`src/rtl/kf_au_pkg.sv`:
```
// -----------------------------------------------------------------------------
// kf_au_pkg -- shared definitions for the kf_au_mc fixed-point arithmetic unit.
//
// Contents:
//   op_e     : op_sel encodings (ADD, SUB, MUL, DIV)
//   state_e  : controller state encoding
//   sat_t    : result of the saturate / zero-normalise step
//   sat_norm : clamps a raw magnitude to mbits bits, flags overflow, and
//              forces the sign of a zero magnitude to 0
// -----------------------------------------------------------------------------
package kf_au_pkg;

  typedef enum logic [1:0] {
    OP_ADD = 2'b00,
    OP_SUB = 2'b01,
    OP_MUL = 2'b10,
    OP_DIV = 2'b11
  } op_e;

  typedef enum logic [2:0] {
    ST_IDLE   = 3'd0,
    ST_ADDSUB = 3'd1,
    ST_MUL    = 3'd2,
    ST_DIV    = 3'd3,
    ST_DONE   = 3'd4
  } state_e;

  // Widest magnitude the helper handles, and the width of the raw input it
  // accepts (large enough for a full product or a long quotient).
  localparam int SAT_MW = 64;
  localparam int SAT_IW = 2 * SAT_MW;

  typedef struct packed {
    logic              ovf;
    logic              sign;
    logic [SAT_MW-1:0] mag;
  } sat_t;

  // Saturate a raw magnitude to mbits of all-ones, keeping the computed sign;
  // a zero magnitude always leaves with sign 0.
  function automatic sat_t sat_norm(input logic              sign,
                                    input logic [SAT_IW-1:0] mag,
                                    input int unsigned       mbits);
    sat_t              s;
    logic [SAT_IW-1:0] lim;
    lim    = (SAT_IW'(1) << mbits) - SAT_IW'(1);
    s.ovf  = (mag > lim);
    s.mag  = s.ovf ? lim[SAT_MW-1:0] : mag[SAT_MW-1:0];
    s.sign = sign & (s.mag != '0);
    return s;
  endfunction

endpackage

```
`src/rtl/kf_au_div.sv`:
```
// -----------------------------------------------------------------------------
// kf_au_div -- restoring divider, one quotient bit per clock.
//
// Computes (dividend << FRAC) / divisor, truncated, over W-1+FRAC cycles.
// The caller guarantees divisor != 0.
//
// Ports:
//   clk       in   clock, rising edge
//   rst       in   asynchronous active-high reset
//   start     in   load operands and begin (ignored while running)
//   dividend  in   W-1 bit magnitude
//   divisor   in   W-1 bit magnitude
//   done      out  one-cycle pulse on the edge the last quotient bit is formed
//   quotient  out  W-1+FRAC bit quotient, stable from done until next start
// -----------------------------------------------------------------------------
module kf_au_div
  import kf_au_pkg::*;
#(
  parameter int W    = 24,
  parameter int FRAC = 14
) (
  input  logic                  clk,
  input  logic                  rst,
  input  logic                  start,
  input  logic [W-2:0]          dividend,
  input  logic [W-2:0]          divisor,
  output logic                  done,
  output logic [W-2+FRAC:0]     quotient
);

  localparam int M  = W - 1;
  localparam int N  = M + FRAC;
  localparam int CW = $clog2(N + 1);

  logic [M-1:0]  rem;
  logic [M-1:0]  dsr;
  logic [N-1:0]  q;
  logic [CW-1:0] cnt;
  logic          running;
  logic [M:0]    rem_sh;
  logic [M:0]    rem_diff;

  // NOTE: every signal written here gets a value on every path, so no latch.
  always_comb begin
    rem_sh   = {rem, q[N-1]};
    rem_diff = rem_sh - {1'b0, dsr};
  end

  // NOTE: sequential state uses non-blocking assignments only.
  always_ff @(posedge clk or posedge rst) begin
    if (rst) begin
      rem     <= '0;
      dsr     <= '0;
      q       <= '0;
      cnt     <= '0;
      running <= 1'b0;
      done    <= 1'b0;
    end else begin
      done <= 1'b0;
      if (start && !running) begin
        rem     <= '0;
        dsr     <= divisor;
        q       <= {dividend, {FRAC{1'b0}}};
        cnt     <= '0;
        running <= 1'b1;
      end else if (running) begin
        // Restoring step: keep the trial subtraction only if it did not go negative.
        if (rem_sh >= {1'b0, dsr}) begin
          rem <= rem_diff[M-1:0];
          q   <= {q[N-2:0], 1'b1};
        end else begin
          rem <= rem_sh[M-1:0];
          q   <= {q[N-2:0], 1'b0};
        end
        cnt <= cnt + CW'(1);
        if (cnt == CW'(N - 1)) begin
          running <= 1'b0;
          done    <= 1'b1;
        end
      end
    end
  end

  assign quotient = q;

endmodule

```
`src/rtl/kf_au_mc.sv`:
```
// -----------------------------------------------------------------------------
// kf_au_mc -- multi-cycle sign-magnitude Q-format arithmetic unit.
//
// Operations (op_sel): 00 ADD, 01 SUB (a-b), 10 MUL, 11 DIV (a/b).
// Latency from the accepting edge k: ADD/SUB done at k+2, MUL at k+W,
// DIV at k+W+FRAC (divide by zero at k+2).
//
// Build option:
//   KF_AU_DIV_EN  defined   : restoring divider kf_au_div is instantiated.
//                 undefined : no divider; DIV finishes at k+2 with result 0,
//                             ovf 1.
//
// Ports:
//   clk     in   clock, rising edge
//   rst     in   asynchronous active-high reset
//   start   in   request, accepted only in IDLE
//   op_sel  in   operation code
//   a_in    in   W-bit sign-magnitude operand a
//   b_in    in   W-bit sign-magnitude operand b
//   busy    out  high whenever the unit is not IDLE
//   done    out  one-cycle completion pulse
//   result  out  registered sign-magnitude result, held until the next done
//   ovf     out  saturation / illegal-operation flag, qualified by done
// -----------------------------------------------------------------------------
module kf_au_mc
  import kf_au_pkg::*;
#(
  parameter int W    = 24,
  parameter int FRAC = 14
) (
  input  logic         clk,
  input  logic         rst,
  input  logic         start,
  input  logic [1:0]   op_sel,
  input  logic [W-1:0] a_in,
  input  logic [W-1:0] b_in,
  output logic         busy,
  output logic         done,
  output logic [W-1:0] result,
  output logic         ovf
);

  localparam int M  = W - 1;          // magnitude bits
  localparam int P  = 2 * M;          // full product width
  localparam int N  = M + FRAC;       // divider quotient width
  localparam int CW = $clog2(N + 1);

  state_e              state;
  op_e                 op;
  logic                a_sign;
  logic                b_sign;
  logic [M-1:0]        a_mag;
  logic [M-1:0]        b_mag;
  logic                res_sign;
  logic [P-1:0]        acc;
  logic [P-1:0]        mcand;
  logic [M-1:0]        mplier;
  logic [CW-1:0]       cnt;
  logic                eff_b_sign;
  logic [SAT_IW-1:0]   sat_in;
  sat_t                sat;

`ifdef KF_AU_DIV_EN
  logic                div_start;
  logic                div_done;
  logic                dz;
  logic [N-1:0]        div_q;

  // Launch the divider on the accepting edge so its iterations start at k+1.
  assign div_start = (state == ST_IDLE) && start && (op_sel == OP_DIV) &&
                     (b_in[M-1:0] != '0);

  kf_au_div #(
    .W    (W),
    .FRAC (FRAC)
  ) u_div (
    .clk      (clk),
    .rst      (rst),
    .start    (div_start),
    .dividend (a_in[M-1:0]),
    .divisor  (b_in[M-1:0]),
    .done     (div_done),
    .quotient (div_q)
  );
`endif

  // SUB is ADD with b's sign flipped.
  assign eff_b_sign = b_sign ^ (op == OP_SUB);

  // Raw magnitude presented to the saturate/normalise step, per operation.
  always_comb begin
    sat_in = SAT_IW'(acc);
    unique case (state)
      ST_MUL: sat_in = SAT_IW'(acc >> FRAC);
`ifdef KF_AU_DIV_EN
      ST_DIV: sat_in = dz ? '1 : SAT_IW'(div_q);
`endif
      default: sat_in = SAT_IW'(acc);
    endcase
    sat = sat_norm(res_sign, sat_in, M);
  end

  always_ff @(posedge clk or posedge rst) begin
    if (rst) begin
      state    <= ST_IDLE;
      op       <= OP_ADD;
      busy     <= 1'b0;
      done     <= 1'b0;
      result   <= '0;
      ovf      <= 1'b0;
      a_sign   <= 1'b0;
      b_sign   <= 1'b0;
      a_mag    <= '0;
      b_mag    <= '0;
      res_sign <= 1'b0;
      acc      <= '0;
      mcand    <= '0;
      mplier   <= '0;
      cnt      <= '0;
`ifdef KF_AU_DIV_EN
      dz       <= 1'b0;
`endif
    end else begin
      done <= 1'b0;
      unique case (state)
        ST_IDLE: begin
          if (start) begin
            op       <= op_e'(op_sel);
            a_sign   <= a_in[W-1];
            b_sign   <= b_in[W-1];
            a_mag    <= a_in[M-1:0];
            b_mag    <= b_in[M-1:0];
            res_sign <= a_in[W-1] ^ b_in[W-1];
            acc      <= '0;
            mcand    <= P'(a_in[M-1:0]);
            mplier   <= b_in[M-1:0];
            cnt      <= '0;
            busy     <= 1'b1;
`ifdef KF_AU_DIV_EN
            dz       <= (b_in[M-1:0] == '0);
`endif
            unique case (op_e'(op_sel))
              OP_MUL:  state <= ST_MUL;
              OP_DIV:  state <= ST_DIV;
              default: state <= ST_ADDSUB;
            endcase
          end
        end

        // First cycle forms the raw sum/difference, second one saturates it.
        ST_ADDSUB: begin
          if (cnt == '0) begin
            cnt <= cnt + CW'(1);
            if (a_sign == eff_b_sign) begin
              acc      <= P'(a_mag) + P'(b_mag);
              res_sign <= a_sign;
            end else if (a_mag >= b_mag) begin
              acc      <= P'(a_mag - b_mag);
              res_sign <= a_sign;
            end else begin
              acc      <= P'(b_mag - a_mag);
              res_sign <= eff_b_sign;
            end
          end else begin
            result <= {sat.sign, sat.mag[M-1:0]};
            ovf    <= sat.ovf;
            done   <= 1'b1;
            state  <= ST_DONE;
          end
        end

        // One multiplier bit per cycle for M cycles, then one cycle to finish.
        ST_MUL: begin
          if (cnt < CW'(M)) begin
            if (mplier[0]) acc <= acc + mcand;
            mcand  <= mcand << 1;
            mplier <= mplier >> 1;
            cnt    <= cnt + CW'(1);
          end else begin
            result <= {sat.sign, sat.mag[M-1:0]};
            ovf    <= sat.ovf;
            done   <= 1'b1;
            state  <= ST_DONE;
          end
        end

        ST_DIV: begin
`ifdef KF_AU_DIV_EN
          // Divide by zero bypasses the divider and mimics ADD/SUB timing.
          if (dz ? (cnt != '0) : div_done) begin
            result <= {sat.sign, sat.mag[M-1:0]};
            ovf    <= sat.ovf;
            done   <= 1'b1;
            state  <= ST_DONE;
          end else if (dz) begin
            cnt <= cnt + CW'(1);
          end
`else
          // No divider in this build: flag the request as illegal.
          if (cnt != '0) begin
            result <= '0;
            ovf    <= 1'b1;
            done   <= 1'b1;
            state  <= ST_DONE;
          end else begin
            cnt <= cnt + CW'(1);
          end
`endif
        end

        ST_DONE: begin
          busy  <= 1'b0;
          state <= ST_IDLE;
        end

        default: begin
          busy  <= 1'b0;
          state <= ST_IDLE;
        end
      endcase
    end
  end

endmodule

```
`config.mk`:
```
export PLATFORM = asap7
export DESIGN_NAME = kf_au_mc
export DESIGN_NICKNAME = d
export VERILOG_FILES = /design/src/rtl/kf_au_pkg.sv /design/src/rtl/kf_au_div.sv /design/src/rtl/kf_au_mc.sv
export SDC_FILE = /design/constraint.sdc
export NUM_CORES = 1
export LEC_CHECK = 0
export BUFFER_PORTS_ARGS = -buffer_cell BUFx2_ASAP7_75t_R
export CAP_MARGIN = 20
export CORE_UTILIZATION = 40
export CORNER = BC
export CTS_CLUSTER_SIZE = 30
export DETAILED_ROUTE_END_ITERATION = 16
export PLACE_DENSITY_LB_ADDON = 0.15
export SYNTH_ARGS = -nofsm -noshare
export SYNTH_HDL_FRONTEND = slang
export SYNTH_SLANG_ARGS = --single-unit
```
`constraint.sdc`:
```
# times in ps, capacitances in fF
create_clock -name clk -period 420 [get_ports clk]
set_input_delay 63 -clock clk [delete_from_list [all_inputs] [get_ports clk]]
set_output_delay 63 -clock clk [all_outputs]
set_load 1 [all_outputs]
```
`asap7_excerpts/config.mk`:
```
# Excerpt of asap7/config.mk
# The design's config.mk overrides what is set with ?=.
export DONT_USE_CELLS          = *x1p*_ASAP7* *xp*_ASAP7*
export DONT_USE_CELLS          += SDF* ICG*
export IO_PLACER_H             ?= M4
export IO_PLACER_V             ?= M5
export PLACE_DENSITY ?= 0.60
export MIN_ROUTING_LAYER       ?= M2
export MIN_CLK_ROUTING_LAYER   ?= M4
export MAX_ROUTING_LAYER       ?= M7
```
`asap7_excerpts/tech.lef`:
```
# Excerpt of asap7/lef/asap7_tech_1x_201209.lef
LAYER M2
  TYPE ROUTING ;
  DIRECTION HORIZONTAL ;
  WIDTH 0.018 ;
  PITCH 0.045 0.036 ;
END M2
LAYER M3
  TYPE ROUTING ;
  DIRECTION VERTICAL ;
  PITCH 0.036 ;
  WIDTH 0.018 ;
END M3
LAYER M4
  TYPE ROUTING ;
  DIRECTION HORIZONTAL ;
  PITCH 0.048 ;
  WIDTH 0.024 ;
END M4
LAYER M5
  TYPE ROUTING ;
  DIRECTION VERTICAL ;
  PITCH 0.048 ;
  WIDTH 0.024 ;
END M5
LAYER M6
  TYPE ROUTING ;
  DIRECTION HORIZONTAL ;
  PITCH 0.064 ;
  WIDTH 0.032 ;
END M6
LAYER M7
  TYPE ROUTING ;
  DIRECTION VERTICAL ;
  PITCH 0.064 ;
  WIDTH 0.032 ;
  TYPE ROUTING ;
  DIRECTION VERTICAL ;
END M7
# Excerpt of asap7/lef/asap7sc7p5t_28_R_1x_220121a.lef
SITE asap7sc7p5t
  CLASS CORE ;
  SIZE 0.054 BY 0.270 ;
END asap7sc7p5t
```
`asap7_excerpts/setRC.tcl`:
```
# Excerpt of asap7/setRC.tcl
# kohm/um and fF/um, for estimates until the routed wires are extracted.
set_layer_rc -layer M2 -resistance 4.62311E-02 -capacitance 1.84542E-01
set_layer_rc -layer M3 -resistance 3.63251E-02 -capacitance 1.53955E-01
set_layer_rc -layer M4 -resistance 2.03083E-02 -capacitance 1.89434E-01
set_layer_rc -layer M5 -resistance 1.93005E-02 -capacitance 1.71593E-01
set_layer_rc -layer M6 -resistance 1.18619E-02 -capacitance 1.76146E-01
set_layer_rc -layer M7 -resistance 1.25311E-02 -capacitance 1.47030E-01
set_wire_rc -signal -resistance 3.23151E-02 -capacitance 1.73323E-01
set_wire_rc -clock -resistance 5.13971E-02 -capacitance 1.44549E-01
```
`asap7_excerpts/cells.lib`:
```
/* An excerpt, not the whole library; the values are those that the flow read. Cells: for some kinds
   of gate, the type with the most instances after synthesis of run 1. Some cells of the worst setup
   path after layout of run 1 are included. Some of that path's arcs have their delay table, in
   full. All files have the units and conditions of the first. Other cells, attributes and tables
   are omitted. */
/* asap7/lib/NLDM/asap7sc7p5t_AO_RVT_FF_nldm_211120.lib.gz */
library (asap7sc7p5t_AO_RVT_FF_nldm_211120) {
  delay_model : table_lookup;
  capacitive_load_unit (1,ff);
  leakage_power_unit : "1pW";
  time_unit : "1ps";
  voltage_unit : "1V";
  nom_temperature : 0;
  nom_voltage : 0.77;
  operating_conditions (PVT_0P77V_0C) {
    process : 1;
    temperature : 0;
    voltage : 0.77;
  }
  lu_table_template (delay_template_7x7_x1) {
    variable_1 : input_net_transition;
    variable_2 : total_output_net_capacitance;
  }
  cell (AO21x1_ASAP7_75t_R) {
    area : 0.08748;
    leakage_power () {
      value : 82.0151;
    }
    pin (Y) {
      direction : output;
      function : "(A1 * A2) + (B)";
      timing () {
        related_pin : "A2";
        timing_sense : positive_unate;
        timing_type : combinational;
        cell_fall (delay_template_7x7_x1) {
          index_1 ("5, 10, 20, 40, 80, 160, 320");
          index_2 ("0.72, 1.44, 2.88, 5.76, 11.52, 23.04, 46.08");
          values ( \
            "13.5205, 15.6911, 19.4653, 26.3651, 39.7711, 66.3741, 119.53", \
            "14.8948, 17.0571, 20.8193, 27.7271, 41.1169, 67.7302, 120.902", \
            "17.4909, 19.6835, 23.4778, 30.3877, 43.7983, 70.4115, 123.585", \
            "21.1703, 23.4258, 27.2584, 34.3194, 47.8001, 74.4034, 127.569", \
            "26.5069, 28.8672, 32.8303, 39.9146, 53.4545, 80.2446, 133.423", \
            "34.1768, 36.7735, 40.9373, 48.097, 61.5962, 88.3598, 141.811", \
            "45.7735, 48.6897, 53.2838, 60.7222, 74.4077, 100.927, 154.238" \
          );
        }
      }
    }
    pin (A1) {
      direction : input;
      capacitance : 0.620008;
      rise_capacitance : 0.620008;
      fall_capacitance : 0.611597;
    }
    pin (A2) {
      direction : input;
      capacitance : 0.634173;
      rise_capacitance : 0.634173;
      fall_capacitance : 0.634001;
    }
    pin (B) {
      direction : input;
      capacitance : 0.634463;
      rise_capacitance : 0.626818;
      fall_capacitance : 0.634463;
    }
  }
}
/* asap7/lib/NLDM/asap7sc7p5t_INVBUF_RVT_FF_nldm_220122.lib.gz */
library (asap7sc7p5t_INVBUF_RVT_FF_nldm_211120) {
  cell (BUFx2_ASAP7_75t_R) {
    area : 0.0729;
    leakage_power () {
      value : 86.9786;
    }
    pin (Y) {
      direction : output;
      function : "A";
    }
    pin (A) {
      direction : input;
      capacitance : 0.577042;
      rise_capacitance : 0.577042;
      fall_capacitance : 0.576706;
    }
  }
  cell (INVx1_ASAP7_75t_R) {
    area : 0.04374;
    leakage_power () {
      value : 32.6162;
    }
    pin (Y) {
      direction : output;
      function : "!A";
    }
    pin (A) {
      direction : input;
      capacitance : 0.683716;
      rise_capacitance : 0.683678;
      fall_capacitance : 0.683716;
    }
  }
}
/* asap7/lib/NLDM/asap7sc7p5t_SIMPLE_RVT_FF_nldm_211120.lib.gz */
library (asap7sc7p5t_SIMPLE_RVT_FF_nldm_250407) {
  lu_table_template (delay_template_7x7) {
    variable_1 : input_net_transition;
    variable_2 : total_output_net_capacitance;
  }
  cell (NAND2x1_ASAP7_75t_R) {
    area : 0.08748;
    pin (Y) {
      direction : output;
      function : "(!A) + (!B)";
      timing () {
        related_pin : "A";
        timing_sense : negative_unate;
        timing_type : combinational;
        cell_rise (delay_template_7x7) {
          index_1 ("5, 10, 20, 40, 80, 160, 320");
          index_2 ("0.72, 1.44, 2.88, 5.76, 11.52, 23.04, 46.08");
          values ( \
            "7.75494, 9.7572, 13.6493, 21.2951, 36.4812, 66.7706, 127.311", \
            "9.39398, 11.4082, 15.3268, 23.0008, 38.2052, 68.507, 129.047", \
            "12.2943, 14.6909, 18.764, 26.4519, 41.6977, 72.0438, 132.584", \
            "16.4925, 19.5726, 24.8797, 33.49, 48.736, 79.0879, 139.679", \
            "22.6271, 26.6672, 33.6571, 44.9163, 62.784, 93.2773, 153.858", \
            "31.9254, 37.2873, 46.4897, 61.2265, 84.8613, 121.191, 182.38", \
            "47.13, 54.009, 65.6682, 85.2453, 116.418, 164.373, 238.201" \
          );
        }
      }
    }
    pin (A) {
      direction : input;
      capacitance : 1.07898;
      rise_capacitance : 1.07898;
      fall_capacitance : 1.04531;
    }
    pin (B) {
      direction : input;
      capacitance : 1.08055;
      rise_capacitance : 1.07894;
      fall_capacitance : 1.08055;
    }
  }
}
/* asap7/lib/NLDM/asap7sc7p5t_SEQ_RVT_FF_nldm_220123.lib */
library (asap7sc7p5t_SEQ_RVT_FF_nldm_220123) {
  lu_table_template (delay_template_7x7) {
    variable_1 : input_net_transition;
    variable_2 : total_output_net_capacitance;
  }
  cell (DFFASRHQNx1_ASAP7_75t_R) {
    area : 0.37908;
    leakage_power () {
      value : 190.671;
    }
    pin (QN) {
      direction : output;
      function : "IQN";
      timing () {
        related_pin : "CLK";
        timing_sense : non_unate;
        timing_type : rising_edge;
        cell_rise (delay_template_7x7) {
          index_1 ("5, 10, 20, 40, 80, 160, 320");
          index_2 ("0.72, 1.44, 2.88, 5.76, 11.52, 23.04, 46.08");
          values ( \
            "36.9439, 40.4758, 46.3054, 55.9834, 72.4464, 103.23, 163.707", \
            "38.459, 42.001, 47.8334, 57.5094, 74.0094, 104.727, 165.441", \
            "41.1668, 44.7092, 50.5411, 60.2201, 76.7139, 107.432, 168.159", \
            "45.1073, 48.6359, 54.4694, 64.1477, 80.6348, 111.372, 172.001", \
            "50.24, 53.786, 59.6159, 69.2883, 85.7843, 116.456, 177.253", \
            "56.9003, 60.432, 66.263, 75.9417, 92.3965, 123.158, 183.723", \
            "64.9872, 68.507, 74.3301, 83.9773, 100.474, 131.281, 191.669" \
          );
        }
      }
    }
    pin (CLK) {
      direction : input;
      capacitance : 0.503152;
      rise_capacitance : 0.503152;
      fall_capacitance : 0.502958;
    }
    pin (D) {
      direction : input;
      capacitance : 0.623429;
      rise_capacitance : 0.623429;
      fall_capacitance : 0.620511;
    }
    pin (RESETN) {
      direction : input;
      capacitance : 0.802909;
      rise_capacitance : 0.802909;
      fall_capacitance : 0.800303;
    }
    pin (SETN) {
      direction : input;
      capacitance : 1.16446;
      rise_capacitance : 1.16211;
      fall_capacitance : 1.16446;
    }
    ff (IQN,IQNN) {
      clear : "!SETN";
      clocked_on : "CLK";
      next_state : "!D";
      preset : "!RESETN";
    }
  }
}
```
The excerpt's cells in the synthesized netlist of run 1
Cells by type: DFFASRHQNx1 (number 202, area 76.574 µm²); AO21x1 (number 161, area 14.084 µm²); BUFx2 (number 142, area 10.352 µm²); INVx1 (number 135, area 5.905 µm²); NAND2x1 (number 133, area 11.635 µm²); other types (42) (number 1102, area 129.179 µm²); all cells (number 1875, area 247.729 µm²).

Worst setup path after layout of run 1, arc by arc
Extracted parasitics: loads include the wires, and delays are computed at the effective capacitance, not at the whole load.

Path kind: reg2reg. Clock arrival at the launching flip-flop: 64.7 ps.

Arcs: DFFASRHQNx1 (pins CLK to QN, transitions rise to rise, wire delay to the input 0.0 ps, input slew 12.3 ps, load 3.55 fF, cell delay 50.6 ps); INVx1 (pins A to Y, transitions rise to fall, wire delay to the input 0.2 ps, input slew 31.9 ps, load 4.76 fF, cell delay 21.8 ps); NAND2x1 (pins A to Y, transitions fall to rise, wire delay to the input 0.5 ps, input slew 31.3 ps, load 1.79 fF, cell delay 18.6 ps); FAx1 (pins CI to CON, transitions rise to fall, wire delay to the input 0.1 ps, input slew 20.8 ps, load 3.21 fF, cell delay 26.0 ps); NAND2x1 (pins B to Y, transitions fall to rise, wire delay to the input 0.4 ps, input slew 47.5 ps, load 1.12 fF, cell delay 16.4 ps); MAJx2 (pins C to Y, transitions rise to rise, wire delay to the input 0.1 ps, input slew 24.5 ps, load 1.33 fF, cell delay 20.6 ps); OA211x2 (pins B to Y, transitions rise to rise, wire delay to the input 0.1 ps, input slew 9.7 ps, load 2.25 fF, cell delay 22.5 ps); OAI21x1 (pins A2 to Y, transitions rise to fall, wire delay to the input 0.3 ps, input slew 12.9 ps, load 2.27 fF, cell delay 10.7 ps); AO21x2 (pins A1 to Y, transitions fall to fall, wire delay to the input 0.3 ps, input slew 15.6 ps, load 3.55 fF, cell delay 23.9 ps); AO21x1 (pins A2 to Y, transitions fall to fall, wire delay to the input 0.4 ps, input slew 14.0 ps, load 7.23 fF, cell delay 31.7 ps); BUFx3 (pins A to Y, transitions fall to fall, wire delay to the input 0.3 ps, input slew 40.8 ps, load 10.59 fF, cell delay 29.0 ps); AO21x1 (pins A1 to Y, transitions fall to fall, wire delay to the input 3.4 ps, input slew 25.6 ps, load 0.61 fF, cell delay 19.4 ps); OA211x2 (pins B to Y, transitions fall to fall, wire delay to the input 0.1 ps, input slew 7.8 ps, load 0.68 fF, cell delay 24.9 ps); AO21x1 (pins B to Y, transitions fall to fall, wire delay to the input 0.0 ps, input slew 9.2 ps, load 1.25 fF, cell delay 17.5 ps); XOR2x2 (pins B to Y, transitions fall to rise, wire delay to the input 0.1 ps, input slew 10.8 ps, load 0.68 fF, cell delay 24.2 ps); AO221x1 (pins B2 to Y, transitions rise to rise, wire delay to the input 0.1 ps, input slew 6.7 ps, load 0.71 fF, cell delay 17.0 ps).

Data arrival time: 446.1 ps. Data required time: 467.7 ps. Slack: 21.7 ps.

==> results of run 1 <==
## layout by cell type, fill, tap and decap left out, drive strengths merged
master / instances
AND2: 117
AND3: 55
AND4: 26
AND5: 5
AO21: 162
AO211: 4
AO22: 15
AO221: 30
AO31: 9
AO32: 21
AOI21: 85
AOI211: 6
AOI22: 2
AOI221: 2
BUF: 125
CKINVDC: 2
DFFASRHQN: 202
FA: 4
INV: 140
MAJ: 80
NAND2: 134
NAND3: 7
NOR2: 37
OA21: 130
OA211: 72
OA22: 2
OA221: 5
OA222: 3
OA31: 2
OA33: 1
OAI21: 54
OAI22: 25
OR2: 106
OR3: 28
OR4: 10
OR5: 1
TIEHI: 202
XNOR2: 71
XOR2: 71
## per-stage QoR
step | hold WS, ps | instance area, um^2 | setup slack, ps | power (mW)
final | 10.9 | 265 | 21.7 | 7.82
after global routing | 7.25 | 265 | 11.3 | 8.10
after CTS | 7.60 | 265 | 25.1 | 7.82
after detailed placement | 38.5 | 259 | 32.1 | 7.18
after global placement | 38.4 | 259 | 35.3 | 7.15
after floorplan | 36.9 | 257 | 70.9 | 6.63
## worst paths after layout
kind | end | slack, ps | depth (start not counted)
worst max-delay path | acc[3]$_DFFE_PP0P_ | 22 | 15
worst min-delay path | acc[24]$_DFFE_PP0P_ | 11 | 2
worst max register to register | acc[3]$_DFFE_PP0P_ | 22 | 15
worst min register to register | mplier[3]$_DFFE_PP0P_ | 38 | 1
max in group asynchronous | b_mag[7]$_DFFE_PP0P_ | 305 | 3
min in group clk | mplier[22]$_DFFE_PP0P_ | 12 | 2
## final cells by class
type	instances	area, um^2
Tap cell	182	5.31
Tie cell	202	8.84
Timing Repair Buffer	106	8.68
Fill cell	3247	345
Clock buffer	19	4.93
Sequential cell	202	76.6
Multi-Input combinational cell	1382	153
Inverter	136	6.02
Clock inverter	6	0.991
## metal layers
layer	vias to the layer above	track usage [%]	part of all wire, %
M1	6618	-	-
M2	10474	23.0	41
M3	771	20.6	52
M4	87	1.19	5.5
M5	0	1.22	1.8
M6	0	0	0
M7	-	0	0
## registers in the layout, summed over array words and instances (netlist names)
register  count
a_mag        23
a_sign        1
acc          46
b_mag        23
b_sign        1
busy          1
cnt           6
done          1
mcand        46
mplier       23
op            2
ovf           1
res_sign      1
result       24
state         3
## synthesized netlist by cell type (55+ instances only)
cell | number | area, um^2
AND2x2 | 117 | 10.2
AND3x1 | 55 | 4.81
AO21x1 | 161 | 14.1
AOI21x1 | 85 | 9.91
BUFx2 | 142 | 10.4
DFFASRHQNx1 | 202 | 76.6
INVx1 | 135 | 5.90
MAJx2 | 80 | 10.5
NAND2x1 | 133 | 11.6
OA211x2 | 72 | 8.40
OA21x2 | 130 | 13.3
OR2x2 | 106 | 9.27
XNOR2x2 | 65 | 10.4
XOR2x2 | 70 | 11.2
## cells by family (layout without fill, tap and decap cells)
| logic type | count (synthesis) | after routing | synth area share [%] |
|---|---|---|---|
| AO/OA/AOI/OAI | 630 | 630 | 29.0 |
| AND/OR/NAND/NOR | 526 | 526 | 19.1 |
| buffers and inverters | 290 | 267 | 7.16 |
| flip-flops | 202 | 202 | 30.9 |
| XOR/XNOR | 142 | 142 | 9.23 |
| adder cells (fa/ha/maj) | 84 | 84 | 4.57 |
| other | 1 | 202 | 0.0177 |
## power by group
part | leakage [nW] | internal [mW] | switching, mW
combinational | 123 | 2.91 | 2.76
clock | 5.29 | 0.335 | 0.292
sequential | 23.0 | 1.08 | 0.445
total | 151 | 4.33 | 3.49
## critical path, cell delays in order, from the launching register on
cell and delay [ps]:
DFFASRHQNx1 51, INVx1 22, NAND2x1 19, FAx1 26
NAND2x1 16, MAJx2 21, OA211x2 22, OAI21x1 11
AO21x2 24, AO21x1 32, BUFx3 29, AO21x1 19
OA211x2 25, AO21x1 17, XOR2x2 24, AO221x1 17
==> results.py, run 1 <==
metrics = {
    "critical_path": {
        "crit_path_max_fanout": 13,
        "cp-end-kind": "flip-flop",
        "required_ps": 468,
        "critPathKind": "reg -> reg",
        "crit_arrival_ps": 446,
        "worstSetupStartpoint": "b_mag[0]$_DFFE_PP0P_",
        "r2r_start": "b_mag[0]$_DFFE_PP0P_",
        "crit_path_start_kind": "flip-flop",
    },
    "timing": {
        "post-route-min-period_ps": 398,
        "finalMaxSlewViolations": 0,
        "slew_headroom_pct": 18.2,
        "fmax_mhz": 2510,
        "setup_tns_ps": 0,
        "period_share_pct": 94.8,
        "finClkSkew_ps": 5.74,
        "setup_viol": 0,
        "rsz0062_at_grt": "false",
        "final-hold-violation-count": 0,
        "tightest_slew_ps": 262,
    },
    "floorplanning": {
        "die_h_um": 26.9,
        "start_util_pct": 40.6,
        "fp.dieArea_um2": 723,
        "pin_count": 80,
        "die_x_um": 26.9,
        "core_area_um2": 610,
        "fp-row-count": 91,
    },
    "grt": {
        "grt_overflow_total": 0,
        "grt_max_degree": 100,
        "gr-usage-all-layers_pct": 9.54,
        "grt_pass1_wl_um": 8980,
        "grt_pass1_vias": 15882,
    },
    "routing": {
        "wl_per_cell_um": 2.64,
        "drt_iter0_markers": 405,
        "wl_m3_um": 3060,
        "drt-total-wl_um": 5900,
        "via_per_inst": 8.03,
        "vias": 17950,
        "drt_drc_violations_left": 0,
        "drtAntennaViolNets": 0,
        "first_pass_iters": 4,
        "wl_m2_um": 2400,
        "m4WireLength_um": 325,
    },
    "placed_design": {
        "dp.cells": 2210,
        "numPortBuffers": 79,
        "gp_congestion": 0.578,
        "place_hpwl_um": 4500,
    },
    "cells_and_area": {
        "stdcell_count": 2235,
        "drive_gt1_share_pct": 39.2,
        "num_antenna_cells": 0,
        "layout.nets": 2102,
        "area_growth_pct": 6.90,
        "utilization_pct": 43.4,
    },
    "yosys": {
        "ys_seq_elements": 202,
        "syn_inst": 1875,
        "syn_area_per_cell_um2": 0.132,
        "synthArstFlopShare_pct": 100,
        "synth.cell_area_um2": 248,
        "synth_flop_cell": "DFFASRHQNx1",
        "seq_area_frac_synth_pct": 30.9,
        "yosys_warnings": 1,
        "synth_cell_types": 47,
    },
    "clocking": {
        "cts-root-buf": "BUFx8",
        "clkLatencyLatePin_ps": 65,
        "postCtsSetupBuffers": 0,
        "ctsResizeCount": 0,
        "cts_tree": "done",
        "numCtsBuffers": 15,
        "cts_buffer_depth": 3,
        "clkSlewWorstSetupHoldPaths_ps": 14,
        "hold_buffers": 0,
        "h-tree-depth": 1,
        "clock-sinks": 202,
    },
    "status": {
        "outcome": "finished, final reports clean",
    },
    "worst_hold_path": {
        "hp-class": "in -> async",
    },
    "power": {
        "p_leak_nw": 151,
        "p_per_area_mw_per_mm2": 29500,
        "ir_drop_mv": 8.41,
    },
    "job": {
        "drv_cap": 0,
    },
}
Power figures use the tool's default switching activity.
==> run 2: changes to the inputs <==
==> constraint.sdc (replaced) <==
# times in ps, capacitances in fF
create_clock -name clk -period 420 [get_ports clk]
set_input_delay 21 -clock clk [delete_from_list [all_inputs] [get_ports clk]]
set_output_delay 21 -clock clk [all_outputs]
set_load 1 [all_outputs]
==> results.py, run 2 (synthesis results as in run 1) <==
metrics = {
    "critical_path": {
        "worst-path-buf-inv": 2,
        "crit_path_max_fanout": 13,
        "crit_family": "compound AO/OA/AOI/OAI gates",
        "rrSetupSlack_ps": 24,
        "cp-end-kind": "flip-flop",
        "cp_common_cell": "AO21x1",
        "crit_arrival_ps": 445,
        "crit_path_start_kind": "flip-flop",
        "cpMaxStageDelayCell": "DFFASRHQNx1",
        "worstPathCellList": "INVx1 -> NAND2x1 -> FAx1 -> NAND2x1 -> MAJx2 -> OA211x2 -> OAI21x1 -> AO21x2 -> AO21x1 -> BUFx3 -> AO21x1 -> OA211x2 -> AO21x1 -> XOR2x2 -> AO221x1",
        "slowest_delay_ps": 51,
        "required_ps": 469,
        "critPathKind": "reg -> reg",
    },
    "grt": {
        "grt_pass1_wl_um": 9200,
        "gr-usage-all-layers_pct": 9.70,
        "grt_overflow_total": 0,
        "grt_max_degree": 100,
        "grt_pass1_vias": 16966,
    },
    "clocking": {
        "cts-root-buf": "BUFx8",
        "clkLatencyLatePin_ps": 68,
        "numCtsBuffers": 14,
        "ctsResizeCount": 0,
        "postCtsSetupBuffers": 0,
        "h-tree-depth": 1,
        "cts_tree": "done",
        "clock-sinks": 202,
        "clkSlewWorstSetupHoldPaths_ps": 18,
        "cts_buffer_depth": 3,
    },
    "placed_design": {
        "place_hpwl_um": 4450,
        "gp_congestion": 0.584,
        "numPortBuffers": 79,
        "dpl_cell_area_um2": 259,
    },
    "routing": {
        "drt-total-wl_um": 5940,
        "wl_per_cell_um": 2.52,
        "wl_m2_um": 2380,
        "drtAntennaViolNets": 0,
        "vias": 18439,
        "drt_drc_violations_left": 0,
        "m4WireLength_um": 364,
        "via_per_inst": 7.81,
        "first_pass_iters": 4,
        "drt_iter0_markers": 444,
        "wl_m3_um": 3030,
    },
    "timing": {
        "final-hold-violation-count": 0,
        "finClkSkew_ps": 8.30,
        "finalMaxSlewViolations": 0,
        "setup_viol": 0,
        "setup_tns_ps": 0,
        "fmax_mhz": 2520,
        "period_share_pct": 94.3,
        "slew_headroom_pct": 22.1,
        "timing.hold.ws_ps": 3.27,
        "rsz0062_at_grt": "false",
        "tightest_slew_ps": 249,
        "post-route-min-period_ps": 396,
    },
    "cells_and_area": {
        "reg_top3": "acc (46), mcand (46), result (24)",
        "layout.nets": 2228,
        "final_cell_area_um2": 274,
        "num_antenna_cells": 0,
        "area_growth_pct": 10.7,
        "drive_gt1_share_pct": 42.7,
        "layout_commonest_cell": "BUFx2",
        "fillCellCount": 3152,
        "layout_common_cells": "BUFx2, DFFASRHQNx1, TIEHIx1",
    },
    "floorplanning": {
        "die_h_um": 26.9,
        "die_x_um": 26.9,
        "pin_count": 80,
        "fp.dieArea_um2": 723,
        "core_area_um2": 610,
        "fp-row-count": 91,
        "start_util_pct": 40.6,
    },
    "status": {
        "outcome": "finished, final reports clean",
    },
    "job": {
        "drv_cap": 0,
    },
    "power": {
        "total_power_mw": 7.88,
        "p_leak_nw": 157,
        "p_per_area_mw_per_mm2": 28700,
        "ir_drop_mv": 8.27,
    },
    "worst_hold_path": {
        "hp-class": "in -> reg",
    },
}
[run 2: where the power goes]
part	switching [mW]	total (mW)	internal [mW]
sequential	0.443	1.52	1.08
combinational	2.77	5.75	2.97
clock	0.298	0.609	0.310
[run 2: layout make-up]
cell class | count | area, um^2 | area share [%]
clock buffers | 16 | 4.45 | 1.62
clock inverters | 7 | 1.21 | 0.441
inverters | 136 | 6.01 | 2.19
multi-input cells | 1382 | 153 | 56.0
flip-flops and latches | 202 | 76.6 | 27.9
well taps | 182 | 5.31 | 1.94
tie cells | 202 | 8.84 | 3.22
repair buffers | 233 | 18.4 | 6.69
[run 2: final timing paths]
path | from | to | depth (start not counted)
setup / recovery | b_mag[0]$_DFFE_PP0P_ | acc[3]$_DFFE_PP0P_ | 15
hold / removal | a_in[21] | a_mag[21]$_DFFE_PP0P_ | 5
setup reg to reg | b_mag[0]$_DFFE_PP0P_ | acc[3]$_DFFE_PP0P_ | 15
hold reg to reg | result[23]$_DFFE_PP0P_ | result[23]$_DFFE_PP0P_ | 1
max in group asynchronous | rst | acc[35]$_DFFE_PP0P_ | 8
min in group asynchronous | rst | cnt[3]$_DFFE_PP0P_ | 6
[run 2: routing by layer]
metal | track usage (%) | up-vias
M6 | 0 | 2
M7 | 0 | -
M1 | - | 6868
M2 | 23.1 | 10646
M4 | 1.32 | 113
M5 | 1.73 | 2
M3 | 20.8 | 808
[run 2: metrics by stage]
step	util (%)	std cells	setup WS (ps)
after floorplan	-	2076	16.8
after global placement	42.4	2207	33.8
after detailed placement	42.5	2209	31.3
after CTS	44.9	2359	26.3
after global routing	44.9	2360	12.7
final	44.9	2360	23.8
[run 2: repair_timing]
| action | CTS | global route |
|---|---|---|
| hold buffers | 127 | 1 |
| endpoints found under the setup margin | 0 | 0 |
| hold endpoints to repair | 135 | 1 |
[run 2: worst reg2reg max path: stages, from the launching register on]
cell	delay (ps)
DFFASRHQNx1	51
INVx1	23
NAND2x1	19
FAx1	26
NAND2x1	17
MAJx2	21
OA211x2	22
OAI21x1	12
AO21x2	25
AO21x1	32
BUFx3	29
AO21x1	22
OA211x2	25
AO21x1	18
XOR2x2	24
AO221x1	17
==> run 3: changes to the inputs <==
- ABC_AREA: not set -> 1
==> results.py, run 3 <==
metrics = {
    "clocking": {
        "cts_tree": "done",
        "h-tree-depth": 1,
        "clkSlewWorstSetupHoldPaths_ps": 14,
        "ctsResizeCount": 0,
        "cts_buffer_depth": 3,
        "numCtsBuffers": 14,
        "clkLatencyLatePin_ps": 66,
        "cts-root-buf": "BUFx8",
        "clock-sinks": 202,
    },
    "timing": {
        "post-route-min-period_ps": 367,
        "setup_viol": 0,
        "fmax_mhz": 2730,
        "finClkSkew_ps": 6.31,
        "rsz0062_at_grt": "false",
        "slew_headroom_pct": 44.2,
        "period_share_pct": 87.3,
        "finalMaxSlewViolations": 0,
        "timing.hold.ws_ps": 2.32,
        "tightest_slew_ps": 179,
        "final-hold-violation-count": 0,
        "setup_tns_ps": 0,
        "finalWorstSetupSlack_ps": 53.2,
    },
    "yosys": {
        "synth.most_common_cell": "NOR2x1",
        "synth.cell_area_um2": 287,
        "synth-compound-area-share_pct": 30.7,
        "syn_area_per_cell_um2": 0.118,
        "synth_top_area_share_pct": 26.7,
        "synthArstFlopShare_pct": 100,
        "syn_inst": 2426,
        "synth_top_area_cell": "DFFASRHQNx1",
        "seq_area_frac_synth_pct": 26.7,
        "ys_seq_elements": 202,
        "synth_cell_types": 44,
        "yosys_warnings": 1,
        "synth_comb_area_leader": "compound AO/OA/AOI/OAI gates",
        "synth_xor_area_share_pct": 6.32,
        "synth_flop_cell": "DFFASRHQNx1",
        "synthAdderAreaFrac_pct": 1.61,
        "yosys.area_share.simple_pct": 27.1,
        "synth_area_leaders": "DFFASRHQNx1, NOR2x1, AO21x1",
        "synth_commonest_cells": "NOR2x1, INVx1, AO21x1",
    },
    "cells_and_area": {
        "layout.nets": 2831,
        "reg_top3": "acc (46), mcand (46), result (24)",
        "multiInputGateArea_um2": 189,
        "drive_gt1_share_pct": 23.7,
        "final-seq-area_um2": 76.6,
        "layout_commonest_cell": "NOR2x1",
        "stdcell_count": 3028,
        "num_antenna_cells": 0,
        "fillCellCount": 3912,
        "area_growth_pct": 11.0,
        "layout_common_cells": "NOR2x1, INVx1, AO21x1",
    },
    "routing": {
        "m4WireLength_um": 435,
        "highest_layer": "M5",
        "drt-total-wl_um": 7810,
        "drtAntennaViolNets": 0,
        "wl_per_cell_um": 2.58,
        "drt_drc_violations_left": 0,
        "first_pass_iters": 4,
        "via_per_inst": 7.26,
        "wl_m2_um": 2930,
        "vias": 21980,
        "wl_m3_um": 4220,
        "drt_iter0_markers": 402,
    },
    "grt": {
        "grt_max_degree": 91,
        "gr-usage-all-layers_pct": 11.2,
        "grt_pass1_vias": 19891,
        "grt_overflow_total": 0,
        "grt_pass1_wl_um": 11600,
    },
    "floorplanning": {
        "fp.dieArea_um2": 829,
        "pin_count": 80,
        "core_area_um2": 707,
        "fp-row-count": 98,
        "die_h_um": 28.8,
        "start_util_pct": 40.6,
        "die_x_um": 28.8,
    },
    "job": {
        "drv_cap": 0,
    },
    "critical_path": {
        "rrSetupSlack_ps": 53,
        "crit_path_start_kind": "flip-flop",
        "r2r_end": "acc[4]$_DFFE_PP0P_",
        "r2r_start": "a_mag[0]$_DFFE_PP0P_",
        "worst-path-buf-inv": 3,
        "cp_common_cell": "NAND2x1",
        "crit_arrival_ps": 416,
        "required_ps": 469,
        "cpMaxStageDelayCell": "DFFASRHQNx1",
        "reg2regPathDepth": 14,
        "crit_family": "simple AND/OR/NAND/NOR gates",
        "worstPathCellList": "INVx1 -> NOR2x1 -> INVx1 -> FAx1 -> OAI21x1 -> NAND2x1 -> NAND2x1 -> NAND2x2 -> NAND2x2 -> BUFx3 -> NAND2x1 -> AOI21x1 -> OAI21x1 -> AOI22x1",
        "slowest_delay_ps": 50,
        "cp-end-kind": "flip-flop",
        "critPathKind": "reg -> reg",
        "crit_path_max_fanout": 21,
    },
    "placed_design": {
        "gp_congestion": 0.620,
        "dp.cells": 2888,
        "place_hpwl_um": 6330,
        "numPortBuffers": 79,
        "dpl_worst_slack_ps": 60.0,
    },
    "status": {
        "outcome": "finished, final reports clean",
    },
    "worst_hold_path": {
        "hp-class": "in -> async",
    },
}
[run 3: cell count changes in the layout (fill, tap and decap cells not counted), sizes merged, moves of 40 or more]
| cell | previous run | this run |
|---|---|---|
| INV | 141 | 329 |
| AOI21 | 85 | 201 |
| OA211 | 72 | 1 |
| OAI21 | 54 | 197 |
| OA21 | 130 | 69 |
| NAND2 | 134 | 211 |
| NOR2 | 37 | 346 |
| OR2 | 106 | 10 |
| MAJ | 80 | 29 |
| XNOR2 | 71 | 27 |
| AO21 | 162 | 302 |
| AND2 | 117 | 157 |
[run 3: final cells by class]
class	instances	share of cell area [%]
Multi-Input combinational cell	1813	59.3
Sequential cell	202	24.0
Timing Repair Buffer	216	5.17
Inverter	325	4.54
Tie cell	202	2.77
Tap cell	246	2.25
Clock buffer	17	1.52
Clock inverter	7	0.439
[run 3: layer usage]
layer / GRT usage [%] / up-vias
M3: 25.4 / 883
M1: - / 8408
M2: 24.8 / 12565
M7: 0 / -
M5: 2.06 / 0
M4: 1.32 / 124
M6: 0 / 0
[run 3: worst max-delay path by stage]
stage | startpoint | end | slack [ps] | cells after the start
after detailed placement | a_mag[0]$_DFFE_PP0P_ | acc[4]$_DFFE_PP0P_ | 60 | 14
after global placement | a_mag[0]$_DFFE_PP0P_ | acc[5]$_DFFE_PP0P_ | 64 | 14
after floorplan | rst | a_mag[0]$_DFFE_PP0P_ | 17 | 1
after global routing | a_mag[0]$_DFFE_PP0P_ | acc[5]$_DFFE_PP0P_ | 37 | 14
after CTS | a_mag[0]$_DFFE_PP0P_ | acc[4]$_DFFE_PP0P_ | 52 | 14
final | a_mag[0]$_DFFE_PP0P_ | acc[4]$_DFFE_PP0P_ | 53 | 14
[run 3: cells by family (layout without fill, tap and decap cells)]
| group | after synthesis | in the layout |
|---|---|---|
| adders and majority gates | 33 | 33 |
| and+or+nand+nor | 841 | 841 |
| other | 1 | 202 |
| DFF | 202 | 202 |
| AOI/OAI and AO/OA | 826 | 826 |
| xor gates and xnor gates | 113 | 113 |
| buffers and inverters | 410 | 565 |
[run 3: stage by stage]
stage	cell area, um^2	utilization, %
CTS	319	45.0
detailed placement	304	43.0
floorplan	296	-
finish	319	45.0
global route	319	45.0
global placement	304	43.0
[run 3: timing repair]
item / in CTS / in global routing
hold endpoints to repair: 151 / 0
setup buffers: 0 / 0
hold buffers: 116 / 0
[run 3: worst register-to-register path: stages (launching register included)]
cell and delay (ps):
DFFASRHQNx1 50, INVx1 15, NOR2x1 17, INVx1 21, FAx1 34, OAI21x1 38, NAND2x1 18, NAND2x1 20
NAND2x2 14, NAND2x2 47, BUFx3 36, NAND2x1 8, AOI21x1 9, OAI21x1 10, AOI22x1 14
Power of run 3 is not shown: default switching activity piles up to over one toggle a cycle in this logic, so the estimate is an artifact.
